$ cat src/rtl/inst_queue_pkg.sv
// inst_queue_pkg: fetch-to-decode packet types shared by inst_queue and its storage
package inst_queue_pkg;
  typedef enum logic [3:0] {
    EXC_NONE = 4'd0, EXC_INT, EXC_ADEF, EXC_TLBR, EXC_PIF, EXC_PPI, EXC_INE, EXC_SYS, EXC_BRK
  } exception_t;
  typedef struct packed {
    logic [31:0] pc;
    logic [31:0] inst;
    logic        have_exception;
    exception_t  exception_type;
    logic        pred_branch_taken;
    logic [31:0] pred_branch_target;
  } if_packet_t;
endpackage

$ cat src/rtl/inst_queue_iq_ram.sv
// iq_ram: DEPTH-entry packet register file, one synchronous write port, one asynchronous read port
module iq_ram
  import inst_queue_pkg::*;
#(
  parameter int DEPTH = 8,
  parameter int AW = $clog2(DEPTH)
) (
  input  logic          clk,
  input  logic          i_we,
  input  logic [AW-1:0] i_waddr,
  input  if_packet_t    i_wdata,
  input  logic [AW-1:0] i_raddr,
  output if_packet_t    o_rdata
);
  if_packet_t r_mem [DEPTH];
  always_ff @(posedge clk)
    if (i_we) r_mem[i_waddr] <= i_wdata;
  assign o_rdata = r_mem[i_raddr];
endmodule

$ cat src/rtl/inst_queue.sv
// inst_queue: fetch/decode decoupling FIFO with one-cycle flush; INST_QUEUE_BYPASS_EN adds empty-queue bypass
module inst_queue
  import inst_queue_pkg::*;
#(
  parameter int DEPTH = 8
) (
  input  logic                     clk,
  input  logic                     resetn,
  input  logic                     flush,
  input  logic                     in_valid,
  output logic                     in_ready,
  input  logic [31:0]              in_pc,
  input  logic [31:0]              in_inst,
  input  logic                     in_have_exception,
  input  exception_t               in_exception_type,
  input  logic                     in_pred_branch_taken,
  input  logic [31:0]              in_pred_branch_target,
  output logic                     out_valid,
  input  logic                     out_ready,
  output logic [31:0]              out_pc,
  output logic [31:0]              out_inst,
  output logic                     out_have_exception,
  output exception_t               out_exception_type,
  output logic                     out_pred_branch_taken,
  output logic [31:0]              out_pred_branch_target,
  output logic [$clog2(DEPTH):0]   count
);
  localparam int AW = $clog2(DEPTH);
  localparam logic [AW:0] FULL = (AW+1)'(DEPTH);
  logic [AW-1:0] r_wptr, r_rptr;
  logic [AW:0]   r_count;
  if_packet_t    w_in_pkt, w_rd_pkt, w_out_pkt;
  logic          w_bypass, w_push, w_pop, w_wr, w_rd;
  assign w_in_pkt = '{pc: in_pc, inst: in_inst, have_exception: in_have_exception,
                      exception_type: in_exception_type, pred_branch_taken: in_pred_branch_taken,
                      pred_branch_target: in_pred_branch_target};
`ifdef INST_QUEUE_BYPASS_EN
  assign w_bypass = (r_count == '0) && in_valid && !flush;
`else
  assign w_bypass = 1'b0;
`endif
  assign in_ready  = r_count != FULL;
  assign out_valid = (r_count != '0) || w_bypass;
  assign w_push    = in_valid && in_ready;
  assign w_pop     = out_valid && out_ready;
  // a bypassed packet that is consumed immediately never touches storage
  assign w_wr      = w_push && !(w_bypass && out_ready);
  assign w_rd      = w_pop && !w_bypass;
  always_ff @(posedge clk or negedge resetn)
    if (!resetn) begin
      r_wptr  <= '0;
      r_rptr  <= '0;
      r_count <= '0;
    end else if (flush) begin
      r_wptr  <= '0;
      r_rptr  <= '0;
      r_count <= '0;
    end else begin
      if (w_wr) r_wptr <= r_wptr + AW'(1);
      if (w_rd) r_rptr <= r_rptr + AW'(1);
      r_count <= r_count + (AW+1)'(w_wr) - (AW+1)'(w_rd);
    end
  iq_ram #(.DEPTH(DEPTH), .AW(AW)) u_ram (
    .clk     (clk),
    .i_we    (w_wr && !flush),
    .i_waddr (r_wptr),
    .i_wdata (w_in_pkt),
    .i_raddr (r_rptr),
    .o_rdata (w_rd_pkt)
  );
  assign w_out_pkt              = w_bypass ? w_in_pkt : w_rd_pkt;
  assign out_pc                 = w_out_pkt.pc;
  assign out_inst               = w_out_pkt.inst;
  assign out_have_exception     = w_out_pkt.have_exception;
  assign out_exception_type     = w_out_pkt.exception_type;
  assign out_pred_branch_taken  = w_out_pkt.pred_branch_taken;
  assign out_pred_branch_target = w_out_pkt.pred_branch_target;
  assign count                  = r_count;
endmodule

$ cat config.mk
export PLATFORM = ihp-sg13g2
export DESIGN_NAME = inst_queue
export DESIGN_NICKNAME = d
export VERILOG_FILES = /design/src/rtl/inst_queue_pkg.sv /design/src/rtl/inst_queue_iq_ram.sv /design/src/rtl/inst_queue.sv
export SDC_FILE = /design/constraint.sdc
export NUM_CORES = 1
export LEC_CHECK = 0
export CAP_MARGIN = 25
export CORE_MARGIN = 22
export CORE_UTILIZATION = 60
export DETAILED_ROUTE_END_ITERATION = 16
export DONT_BUFFER_PORTS = 1
export GPL_TIMING_DRIVEN = 0
export PLACE_DENSITY_LB_ADDON = 0.1
export RECOVER_POWER = 25
export SYNTH_ARGS = -nofsm -noshare
export SYNTH_HDL_FRONTEND = slang
export SYNTH_SLANG_ARGS = --single-unit
$ cat constraint.sdc
create_clock -name clk -period 1.9 [get_ports clk]
set_clock_uncertainty 0.2 [all_clocks]
set_input_delay 0.095 -clock clk [delete_from_list [all_inputs] [get_ports clk]]
set_output_delay 0.095 -clock clk [all_outputs]
set_load 0.005 [all_outputs]
==> results of run 1 <==
==> kinds of logic (layout without fill, tap and decap cells) <==
| kind of cell | Yosys count | after routing |
|---|---|---|
| multiplexers | 1122 | 1122 |
| flip-flops | 826 | 826 |
| buffers and inverters | 276 | 663 |
| AND/OR/NAND/NOR | 41 | 41 |
| AO/OA/AOI/OAI | 14 | 14 |
| XOR/XNOR | 6 | 6 |
| other | 1 | 816 |
==> final cells by class <==
class                           count  share of cell area, %
Sequential cell                   826                   46.9
Multi-Input combinational cell   1183                   29.1
Tie cell                          816                   6.87
Clock buffer                      130                   6.84
Buffer                            270                   5.23
Timing Repair Buffer              259                   5.05
Inverter                            4                 0.0252
==> cells in the mapped netlist, drive strengths merged, types with 2 or more instances <==
master	number	area [um2]
mux2	918	16700
dfrbpq	826	40500
buf	272	4260
mux4	204	7770
nand2	8	58.1
nor2	7	54.4
nor2b	7	67.1
o21ai	6	54.4
a21oi	4	41.7
inv	4	21.8
nand2b	4	41.7
xor2	4	58.1
nand3	3	27.2
nor3	3	27.2
a221oi	2	29.0
a22oi	2	21.7
and2	2	18.1
and4	2	29.0
nor4	2	43.5
xnor2	2	29.0
==> registers in the layout, summed over array words and instances, names as in the netlist <==
signal       cells
r_wptr           3
r_rptr           3
u_ram.r_mem    816
count            4
==> metal layers <==
metal / vias up / routed length [um] / track usage (%)
Metal5: - / 3 / 0
Metal4: 2 / 1800 / 0.125
Metal3: 215 / 55500 / 17.6
Metal2: 10000 / 73300 / 28.6
Metal1: 10900 / - / -
==> what timing repair did <==
item	CTS	global route
resized for setup	269	95
endpoints found under the setup margin	663	532
endpoints found under the hold margin	835	0
hold buffers	106	0
setup buffers	6	4
pin swaps	1	2
==> final timing paths <==
path / start / endpoint / slack [ns] / cells past startpoint
min reg2reg: u_ram.r_mem[6][29]$_DFFE_PP_ / u_ram.r_mem[6][29]$_DFFE_PP_ / 0.11 / 1
min in group clk: u_ram.r_mem[6][29]$_DFFE_PP_ / u_ram.r_mem[6][29]$_DFFE_PP_ / 0.11 / 1
max in group asynchronous: resetn / r_rptr[0]$_DFFE_PN0P_ / 1.01 / 2
max: count[3]$_DFF_PN0_ / u_ram.r_mem[1][21]$_DFFE_PP_ / 0.04 / 9
min: resetn / count[3]$_DFF_PN0_ / 0.1 / 1
max reg2reg: count[3]$_DFF_PN0_ / u_ram.r_mem[1][21]$_DFFE_PP_ / 0.04 / 9
==> through the flow <==
stage | area, um2 | power, mW | std cells
3_5_place_dp | 76800 | 33.1 | 3243
3_3_place_gp | 75700 | 32.8 | 3101
4_1_cts | 85600 | 48.3 | 3484
5_1_grt | 86300 | 49.5 | 3488
6_report | 86300 | 48.3 | 3488
2_1_floorplan | 75700 | 31.7 | 3101
==> power groups by stage <==
| stage | Sequential [mW] | Clock (mW) | Combinational [mW] |
|---|---|---|---|
| global placement | 27.5 | 0 | 5.29 |
| global route | 27.6 | 15.7 | 6.29 |
| CTS | 27.4 | 15.1 | 5.83 |
| detailed placement | 27.6 | 0 | 5.50 |
| finish | 27.4 | 15.0 | 5.87 |
| floorplan | 27.3 | 0 | 4.41 |
==> run summary, run 1 <==
After legalization and detailed placement, the total HPWL measured 96,600 um. Leaving out fill and tap cells, the most frequent cell in the layout is sg13g2_mux2_1. Net switching is 16.6% of the power.

The run gives 0 as the antenna cell count. Synthesized instance count: 2,286. The tools report the total routing usage reported by global routing as 11.3%. The flow inserted 0 tap cells. Remaining design rule violation count: 0. Dividing the detail-routed via count by the number of cells gives 6.07. The final reports fail on max-fanout violations.

The clock tree root buffer cell is sg13g2_buf_16. The most frequent cell on the critical path was sg13g2_buf_4. For this design the ratio of total power to cell area is 560 mW/mm2.

Clock-pin slew was measured on the worst setup and hold paths at 0.03 ns. The netlist uses 32 different library cells. The logs give 0.0405 mm2 for the sequential cell area in the final layout and 23,800 for the number of global-route vias before repair. Summing all multi-input logic gate instances after layout gives 0.0251 mm2. The fraction of synthesized cell area in xor and xnor cells came out at 0.125%.

For the finished layout, the period the worst path requires is 1.86 ns. Counting the buffers created by CTS gives 121. At the worst endpoint, the arrival time is 1.89 ns. The combinational family with the most area after synthesis is multiplexers.

In this run the mean area of a mapped cell was 30.5 um2. The portion of netlist area occupied by mux cells was 35.0%. The height of the die came out at 385 um.

STA classifies the critical path startpoint as a flip-flop. The CTS sink count is 826. The final clock period utilization by the worst path works out to 97.8%. Across the VDD grid, the largest voltage drop is 0.00786 V. Relative to the synthesized area, the layout overhead comes to 23.6%.

The analysis attributes to net switching a power of 8.01 mW. The worst hold slack was 0.0990 ns. The detailed router finished its first iteration with 834 violations.

For this run, the detailed router's first-pass iteration total came to 5. The logs give 12.2% for the proportion of power drawn by combinational gates and 1 for the max-fanout violation count. The sequential area share after synthesis is 58.0%. The congestion estimate from routability-driven global placement came to 0.506. Placement-stage worst setup slack: -0.821 ns. For the worst-skew pair, the clock arrives at the later sink with an insertion delay of 0.36 ns.

Walking the worst path, the cells encountered are buf_4 > nor2b_2 > a21oi_2 > buf_1 > nand2_1 > buf_4 > buf_4 > buf_1 > mux2_1. Row generation in the floorplan step produced 90 rows. For this run, the post-layout net count is 3,588. The floorplan step defined a die boundary enclosing 0.148 mm2. The run finished, with violations left.

The worst path meets setup with 0.0422 ns of slack. Setup violations remaining at the end of the flow were counted as 0. The kind of capture point of the worst setup path is a flip-flop. The largest net degree at the start of global routing is 17, and the post-synthesis compound-gate area fraction is 0.210%.

The tools report the wire length of the first global-routing pass as 192,000 um. Total grt overflow: 0. In the layout the commonest cells are sg13g2_mux2_1 (910), sg13g2_dfrbpq_1 (823), sg13g2_tiehi (816).

On the worst path, the slowest cell contributes a delay of 0.28 ns. The kind of path behind the tightest hold check is in2async. TritonCTS built the clock tree. The detail route stage leaves a number of antenna-violating nets equal to 0. The total negative slack came out at 0 ns.

The H-tree generated during clock tree synthesis spans 4 levels. 215 I/O pins were placed. Input and output buffers added on the ports amount to 0. Cells with a size suffix above 1 make up 12.1% of the layout.

Based on the critical path, the design can be clocked at up to 538 MHz. Among all flip-flop cells after synthesis, the most frequent one is sg13g2_dfrbpq_1. Summed over all layers, the routed wires come to 131,000 um.

The portion of total power attributed to the clock network is 31.1%, and the effective utilization at floorplan is 60.2%. The data required time of the critical path is 1.93 ns. The run gives 74.4% as the final core utilization. In this run the worst path has a maximum fanout of 8. The run gives 0 as the initial antenna violation count. The count of buffer and inverter cells on the critical path works out to 5.

The die span in x was 385 um. Grouping stages by cell kind, the critical path spends the most delay in buffers and inverters. The worst setup path is of the reg2reg kind. The logs give 4,147 for the number of filler instances in the final layout and 0 for the count of max-cap constraint violations. The synthesized flop and latch total is 826, and the cell-internal power is 40.3 mW.

For the total number of yosys warnings, the log shows 1. The run gives 3 as the maximum root-to-sink buffer count. The post-synthesis simple-gate area fraction is 0.574%. In this run the tightest slew margin relative to its limit is 85.8%. The post-synthesis instance area was 0.0698 mm2; the count of vias placed by the detailed router was 21,200.

In this run, flip-flops and latches consume 56.8% of the power. The number of slew-limit violations in the final report came out at 0. Leakage power total: 2650 nW. After detailed routing, the average wire length per cell comes to 37.4 um. For the final number of hold-violating endpoints, the log shows 0.

The slew of the pin with the lowest slew margin works out to 0.357 ns. The slowest stage of the critical path is the sg13g2_buf_1 cell. The tools report the core area as 0.116 mm2.
No activity file was read; power rests on OpenSTA's default activity.
==> run 2, diff against run 1 <==
--- a/config.mk
+++ b/config.mk
@@ -13,6 +13,7 @@
 export GPL_TIMING_DRIVEN = 0
 export PLACE_DENSITY_LB_ADDON = 0.1
 export RECOVER_POWER = 25
+export SETUP_SLACK_MARGIN = 0.05
 export SYNTH_ARGS = -nofsm -noshare
 export SYNTH_HDL_FRONTEND = slang
 export SYNTH_SLANG_ARGS = --single-unit
==> run 2 against run 1 <==
- the run still ends with max-fanout violations unresolved
- combinational power rose by 1%
- final cell count is 0.23% higher
- via count shrank 0.12%
- sequential power is essentially flat
- first-iteration DRC count rose by 3.6%
- worst setup slack gained 0.037 ns
- routed wire length about the same
- highest routed layer unchanged
- register-to-register slack improved by 0.04 ns
- global-route usage hardly changed
==> run summary, run 2 (synthesized netlist as in run 1, its figures left out) <==
The flow ran to the end, but the final reports show violations. The checks that failed: max-fanout violations. The tools report the number of iterations in the first detailed-routing pass as 5. The CTS sink count is 826. Data arrival time at the worst-slack endpoint: 1.85 ns.

The wire length of the first global-routing pass was 193,000 um; the via density per instance was 6.05. After floorplanning, the core was divided into 90 placement rows. Max-cap violations in this run came to 0.

The count of nets left with antenna violations after detail routing was 0; the highest ir drop seen on vdd was 0.00784 V. The routed design uses 1670 um of Metal4 wire. In this run, the combinational gates consume 12.3% of the power.

The max-fanout violation count was 1; the routed wirelength normalized by instance count was 37.3 um. At the pin with the least slew margin, the transition time is 0.364 ns. Once layout is complete, the utilization of the core stands at 74.6%. The logs give 31.0% for the portion of total power attributed to the clock network and 48.4 mW for the total chip power. The clock tree root buffer cell was sg13g2_buf_16. The die span in x was 385 um. The later pin in the worst-skew pair is clocked with a latency of 0.36 ns. The run gives 0 as the initial antenna violation count. The kind of start point of the critical path is a flip-flop.

The upper clock frequency limit is 549 MHz, and the global placement routability congestion is 0.506. The detailed router put a total of 73,100 um of wire on Metal2. Setup repair after global routing could not meet its margin everywhere.

The run gives 23,800 as the number of global-route vias before repair. For this run, design rule violations remaining after detail routing come to 0. The area of the die is 0.148 mm2, and the detailed-placement wirelength estimate is 96,600 um. The antenna cell count was 0.

The min-delay analysis places its worst path in the category in2async. The finished layout holds 3,496 standard cells, fillers aside. The kind of capture point of the worst setup path was a flip-flop. The fraction of power spent switching nets was 16.6%; the maximum root-to-sink buffer count was 3. The maximum fanout along the worst path was 8. Once the floorplan was initialized, standard cells occupied 60.2% of the core.

Counting flops per register, the top entry is u_ram.r_mem. The internal portion of the total power is 40.3 mW. Detailed routing inserted a total of 21,100 vias. The number of slew-limit violations in the final report was 0; the minimum clock period after layout was 1.82 ns. Counting tap cells, the placed design contains a total of 3,243 instances.

After routing the design area is 0.0865 mm2. For this design the top-level I/O count stands at 215. Clock tree synthesis inserted a total of 121 buffers. Total routing usage reported by global routing: 11.3%. Summed over all nets, the switching power comes to 8.01 mW.

The run gives 3,596 as the net total in the final layout. Of the total power, registers draw 56.7%. The commonest non-fill, non-tap cell in the layout is sg13g2_mux2_1. The worst max-slew margin expressed relative to the limit was 85.5%; the clock edge transition at the registers on the reported setup and hold paths was 0.03 ns.

The region available for standard cell placement spans 0.116 mm2. The number of input and output port buffers inserted is 0. The tools report the number of filler instances in the final layout as 4,118.

Cells with a size suffix above 1 make up 12.2% of the layout. The tools report the leakage power total as 2640 nW. The run gives 131,000 um as the final wirelength. Setup violations remaining at the end of the flow were counted as 0.

Entering global routing, the biggest net connects 17 pins. In the layout the commonest cells are sg13g2_mux2_1 (907), sg13g2_dfrbpq_1 (822), sg13g2_tiehi (816). The height of the die was 385 um.

At the worst endpoint, the required time is 1.93 ns. The number of DRC markers after the initial detailed-route iteration is 864. Of the available clock period, the critical path in the final layout requires 95.8%. From synthesis to final layout, the design area changed by 23.9%. TritonCTS built the clock tree. The type of the worst setup path was reg2reg.

In this run the register-to-register setup slack is 0.08 ns. The H-tree was split into 4 levels. For this floorplan the total number of well-tap instances is 0. Setup total negative slack on the finished layout was measured at 0 ns. The highest routing layer actually used is Metal5. The final number of hold-violating endpoints came out at 0. For this run the aggregate overflow at the end of global routing stands at 0. Detailed routing placed a total of 55,800 um of wire on Metal3. Dividing total power by cell area gives a power density of 559 mW/mm2. The register with the most flip-flops in the layout has 816 of them. Standard cell area after detailed placement: 0.0768 mm2.
-- run 2: final timing paths --
kind / start / end / cells after the start
max reg2reg: count[3]$_DFF_PN0_ / u_ram.r_mem[3][35]$_DFFE_PP_ / 9
max in group asynchronous: resetn / r_rptr[0]$_DFFE_PN0P_ / 2
min: resetn / count[3]$_DFF_PN0_ / 1
min in group clk: u_ram.r_mem[6][29]$_DFFE_PP_ / u_ram.r_mem[6][29]$_DFFE_PP_ / 1
min reg2reg: u_ram.r_mem[6][29]$_DFFE_PP_ / u_ram.r_mem[6][29]$_DFFE_PP_ / 1
max: count[3]$_DFF_PN0_ / u_ram.r_mem[3][35]$_DFFE_PP_ / 9
-- run 2: cell type report --
cell class	instances	area, um2	share of cell area, %
multi-input cells	1183	25100	29.0
clock buffers	130	5900	6.81
repair buffers	267	4610	5.33
flip-flops and latches	826	40500	46.8
tie cells	816	5920	6.84
plain buffers	270	4520	5.22
inverters	4	21.8	0.0252
-- run 2: per-stage QoR --
stage / setup slack (ns) / hold WS (ns)
6_report: 0.0792 / 0.0900
5_1_grt: 0.0227 / 0.0313
4_1_cts: 0.00467 / 0.117
3_5_place_dp: -0.821 / 0.00618
3_3_place_gp: 0.108 / 0.00444
2_1_floorplan: 0.449 / -0.00799
-- run 2: critical path, cell delays in order, from the launching register on --
cell and delay, ns:
sg13g2_dfrbpq_2 0.20, sg13g2_buf_8 0.09, sg13g2_nor2b_2 0.12, sg13g2_a21oi_2 0.14, sg13g2_buf_1 0.10, sg13g2_nand2_1 0.04
sg13g2_buf_4 0.13, sg13g2_buf_4 0.12, sg13g2_buf_1 0.31, sg13g2_mux2_1 0.24
-- run 2: per-layer routing --
layer   GRT usage (%)  vias up
Metal1              -    10900
Metal4          0.111        5
Metal3           17.6      221
Metal2           28.7     9974
Metal5              0        -
-- run 2: repair_timing --
item | CTS | global route
cloned | 0 | 0
setup buffers | 6 | 12
hold buffers | 106 | 0
endpoints found under the hold margin | 835 | 0
endpoints found under the setup margin | 744 | 585
gates resized for setup | 338 | 59
pin swaps | 3 | 7
-- run 2: power by group through the flow --
stage | clock network [mW] | logic (mW) | registers, mW
4_1_cts | 15.1 | 5.88 | 27.4
5_1_grt | 15.7 | 6.35 | 27.6
2_1_floorplan | 0 | 4.41 | 27.3
3_5_place_dp | 0 | 5.50 | 27.6
6_report | 15.0 | 5.93 | 27.4
3_3_place_gp | 0 | 5.29 | 27.5
==> run 3, diff against run 2 <==
--- a/config.mk
+++ b/config.mk
@@ -7,7 +7,7 @@
 export LEC_CHECK = 0
 export CAP_MARGIN = 25
 export CORE_MARGIN = 22
-export CORE_UTILIZATION = 60
+export CORE_UTILIZATION = 62
 export DETAILED_ROUTE_END_ITERATION = 16
 export DONT_BUFFER_PORTS = 1
 export GPL_TIMING_DRIVEN = 0
==> run 3 against run 2 <==
- the run still ends with max-fanout violations unresolved
- critical path depth is 2 higher
- worst hold slack improved by 0.014 ns
- critical endpoint is now u_ram.r_mem[3][44]$_DFFE_PP_
- combinational power hardly changed
- die area decreased by 2.9%
- sequential share of layout area decreased by 0.083 points
- worst setup slack gained 0.036 ns
- flip-flop and latch count did not move
- register-to-register slack better by 0.04 ns
- via count increased by 0.80%
==> run summary, run 3 (synthesized netlist as in run 1, its figures left out) <==
The power per cell area is 559 mW/mm2, and the power dissipated by switching net loads is 8.05 mW. Critical-path cell with the highest stage delay: sg13g2_dfrbpq_1. The library cells used most frequently in the layout, excluding fill and tap cells, are sg13g2_mux2_1 (905), sg13g2_dfrbpq_1 (823), sg13g2_tiehi (816).

The logs give 0.0251 mm2 for the total area of multi-input combinational cells and 0 for the count of max-cap constraint violations. The tools report the upper clock frequency limit as 560 MHz. The height of the die came out at 380 um. The most critical setup path has its startpoint at count[3]$_DFF_PN0_. The most critical setup path has its endpoint at u_ram.r_mem[3][44]$_DFFE_PP_. Counting cells, the worst reg-to-reg path comes to 11. The fraction of power spent switching nets was 16.6%; the number of cells on the critical path was 11. The worst setup path is captured at a flip-flop. The tools report the total clock buffers created by CTS as 121. The run gives 4 as the depth of the CTS H-tree.

The worst path meets setup with 0.115 ns of slack. The tools report the clock tree root buffer cell as sg13g2_buf_16. The first routing iteration left 975 violations. The run gives 0 as the number of slew-limit violations in the final report. The maximum root-to-sink buffer count is 3. The worst setup path is launched from a flip-flop. The register with the most flip-flops in the layout has 816 of them.

Largest register by flop count: u_ram.r_mem. The first detailed-routing pass ran for 5 iterations. The post-route netlist has 12.3% of its cells at a drive strength greater than 1. The worst max-slew margin expressed relative to the limit came out at 86.3%. Internal power comes to 40.4 mW. Kind of cell with the highest combined delay on the critical path: buffers and inverters. The critical path contains buffers and inverters numbering 7 combined.

Compared with the post-synthesis result, the final layout area differs by 24.2%. After legalization and detailed placement, the total HPWL measured 97,300 um. The count of vias placed by the detailed router was 21,300. The count of nets left with antenna violations once routing finished came out at 0. The clock edge transition at the registers on the reported setup and hold paths works out to 0.02 ns. TritonCTS built the clock tree. The tools report the total grt overflow as 0.

Global routing used 18.1% of the available Metal3 tracks. The routed length on Metal3 is 55,700 um. STA puts the critical path data required time at 1.93 ns. The portion of total power attributed to the clock network was 31.0%.

The net total in the final layout was 3,600; the wire length of the first global-routing pass was 193,000 um. The worst register-to-register path begins at count[3]$_DFF_PN0_. The layout has 3,731 filler cells.

The endpoint identified for the worst register-to-register timing path is u_ram.r_mem[3][44]$_DFFE_PP_. The worst path needs 1.79 ns of the cycle, external delays included. The via density per instance is 6.09, and the remaining design rule violation count is 0. Most frequent cell on the critical path: sg13g2_buf_8. The die span in x is 380 um. The data arrival time at the worst-slack endpoint came out at 1.81 ns. Metal2 track demand over resource in global routing: 30.0%.

The setup check on the worst reg-to-reg path leaves a slack of 0.11 ns. The commonest non-fill, non-tap cell in the layout was sg13g2_mux2_1. Across the placement rows, the number of tap cells is 0.

The max-fanout violation count was 1; the slew of the pin with the lowest slew margin was 0.343 ns. By startpoint and endpoint, the worst setup path is classified as reg2reg. The global placement routability congestion came out at 0.510.

The run gives 0 as the antenna cell count. Per report_power, the combinational group accounts for 12.3% of the total. The site row count was 88. Cells fill 77.8% of the core in the end.

The tools report the total routing usage reported by global routing as 11.8%. The most used routing layer is Metal2. The min-delay analysis places its worst path in the category in2async. The CTS sink count came out at 826. Of all nets on the critical path, the largest fanout is 8. For this run, global-route usage on Metal4 was measured as 0.182%.

The die covers 0.144 mm2. For the Metal4 routed wirelength, the log shows 1840 um. In the final routing, the length of wire on Metal2 measures 74,700 um. On the worst path, the slowest cell contributes a delay of 0.20 ns. Summed over all layers, the routed wires come to 132,000 um.

The leakage power total was 2360 nW; the core area was 0.111 mm2. The tools report the final number of hold-violating endpoints as 0. Number of global-route vias before repair: 23,600. The checks that failed: max-fanout violations. Of the available clock period, the critical path in the final layout requires 94.0%. Setup repair after global routing could not meet its margin everywhere.

The design draws 48.4 mW. The number of input and output port buffers inserted came out at 0. The run finished, with violations left. VDD sags by at most 0.0208 V. The routed wirelength normalized by instance count is 37.8 um. 215 I/O pins were placed. The critical path goes through buf_4 > nor2b_2 > a21oi_2 > buf_1 > nand2_1 > buf_8 > buf_8 > buf_8 > buf_8 > buf_2 > mux2_1.

For the placement-stage worst setup slack, the log shows -0.809 ns. For the initial antenna violation count, the log shows 0. Registers are responsible for 56.7% of the overall power. In the final layout, flip-flops and latches occupy 0.0405 mm2.

Total of endpoints with negative setup slack in the final report: 0. The insertion delay to the later sink of the worst-skew pair is 0.35 ns, and the largest net degree at the start of global routing is 17. Once the floorplan was initialized, standard cells occupied 62.6% of the core.
==> run 3: cell types whose count changed in the layout (fill, tap and decap cells not counted), sizes merged <==
| cell | before | now |
|---|---|---|
| buf | 561 | 564 |
| dlygate4sd3 | 106 | 107 |
==> run 3: area by class of cell <==
class,instances,share of cell area (%)
Timing Repair Buffer,270,5.54
Multi-Input combinational cell,1183,28.9
Buffer,271,5.16
Tie cell,816,6.83
Inverter,4,0.0251
Sequential cell,826,46.7
Clock buffer,130,6.80
==> run 3: per-layer routing <==
metal / part of all wire [%] / vias to the layer above
Metal1: - / 10900
Metal2: 56 / 10100
Metal3: 42 / 229
Metal4: 1.4 / 4
Metal5: 0.011 / -
==> run 3: timing repair <==
| action | in CTS | in global routing |
|---|---|---|
| pin swaps | 4 | 3 |
| cloned | 0 | 0 |
| gates resized for setup | 331 | 79 |
| setup endpoints to repair | 745 | 530 |
| hold endpoints to repair | 836 | 0 |
| setup buffers | 9 | 11 |
| hold buffers | 107 | 0 |
==> run 3: how the worst min path moves through the flow <==
| stage | cells after the start | end | slack (ns) |
|---|---|---|---|
| 3_3_place_gp | 0 | count[1]$_DFF_PN0_ | 0.007 |
| 5_1_grt | 1 | count[3]$_DFF_PN0_ | 0.03 |
| 2_1_floorplan | 0 | count[0]$_DFF_PN0_ | -0.008 |
| 3_5_place_dp | 0 | count[0]$_DFF_PN0_ | 0.007 |
| 6_report | 1 | r_wptr[0]$_DFFE_PN0P_ | 0.10 |
| 4_1_cts | 1 | u_ram.r_mem[4][10]$_DFFE_PP_ | 0.12 |
==> run 3: power by group through the flow <==
| stage | registers (mW) | logic, mW | clock network [mW] |
|---|---|---|---|
| floorplan | 27.3 | 4.41 | 0 |
| CTS | 27.4 | 5.90 | 15.0 |
| global route | 27.6 | 6.37 | 15.6 |
| global placement | 27.5 | 5.28 | 0 |
| detailed placement | 27.6 | 5.50 | 0 |
| finish | 27.5 | 5.96 | 15.0 |
==> run 3: through the flow <==
stage,hold slack (ns),setup TNS (ns),cells,instance area [um2]
floorplan,-0.00799,0,3101,75700
global placement,0.00704,0,3101,75700
detailed placement,0.00673,-313.67,3243,76800
CTS,0.117,0,3488,86000
global route,0.0344,0,3500,86700
finish,0.104,0,3500,86700
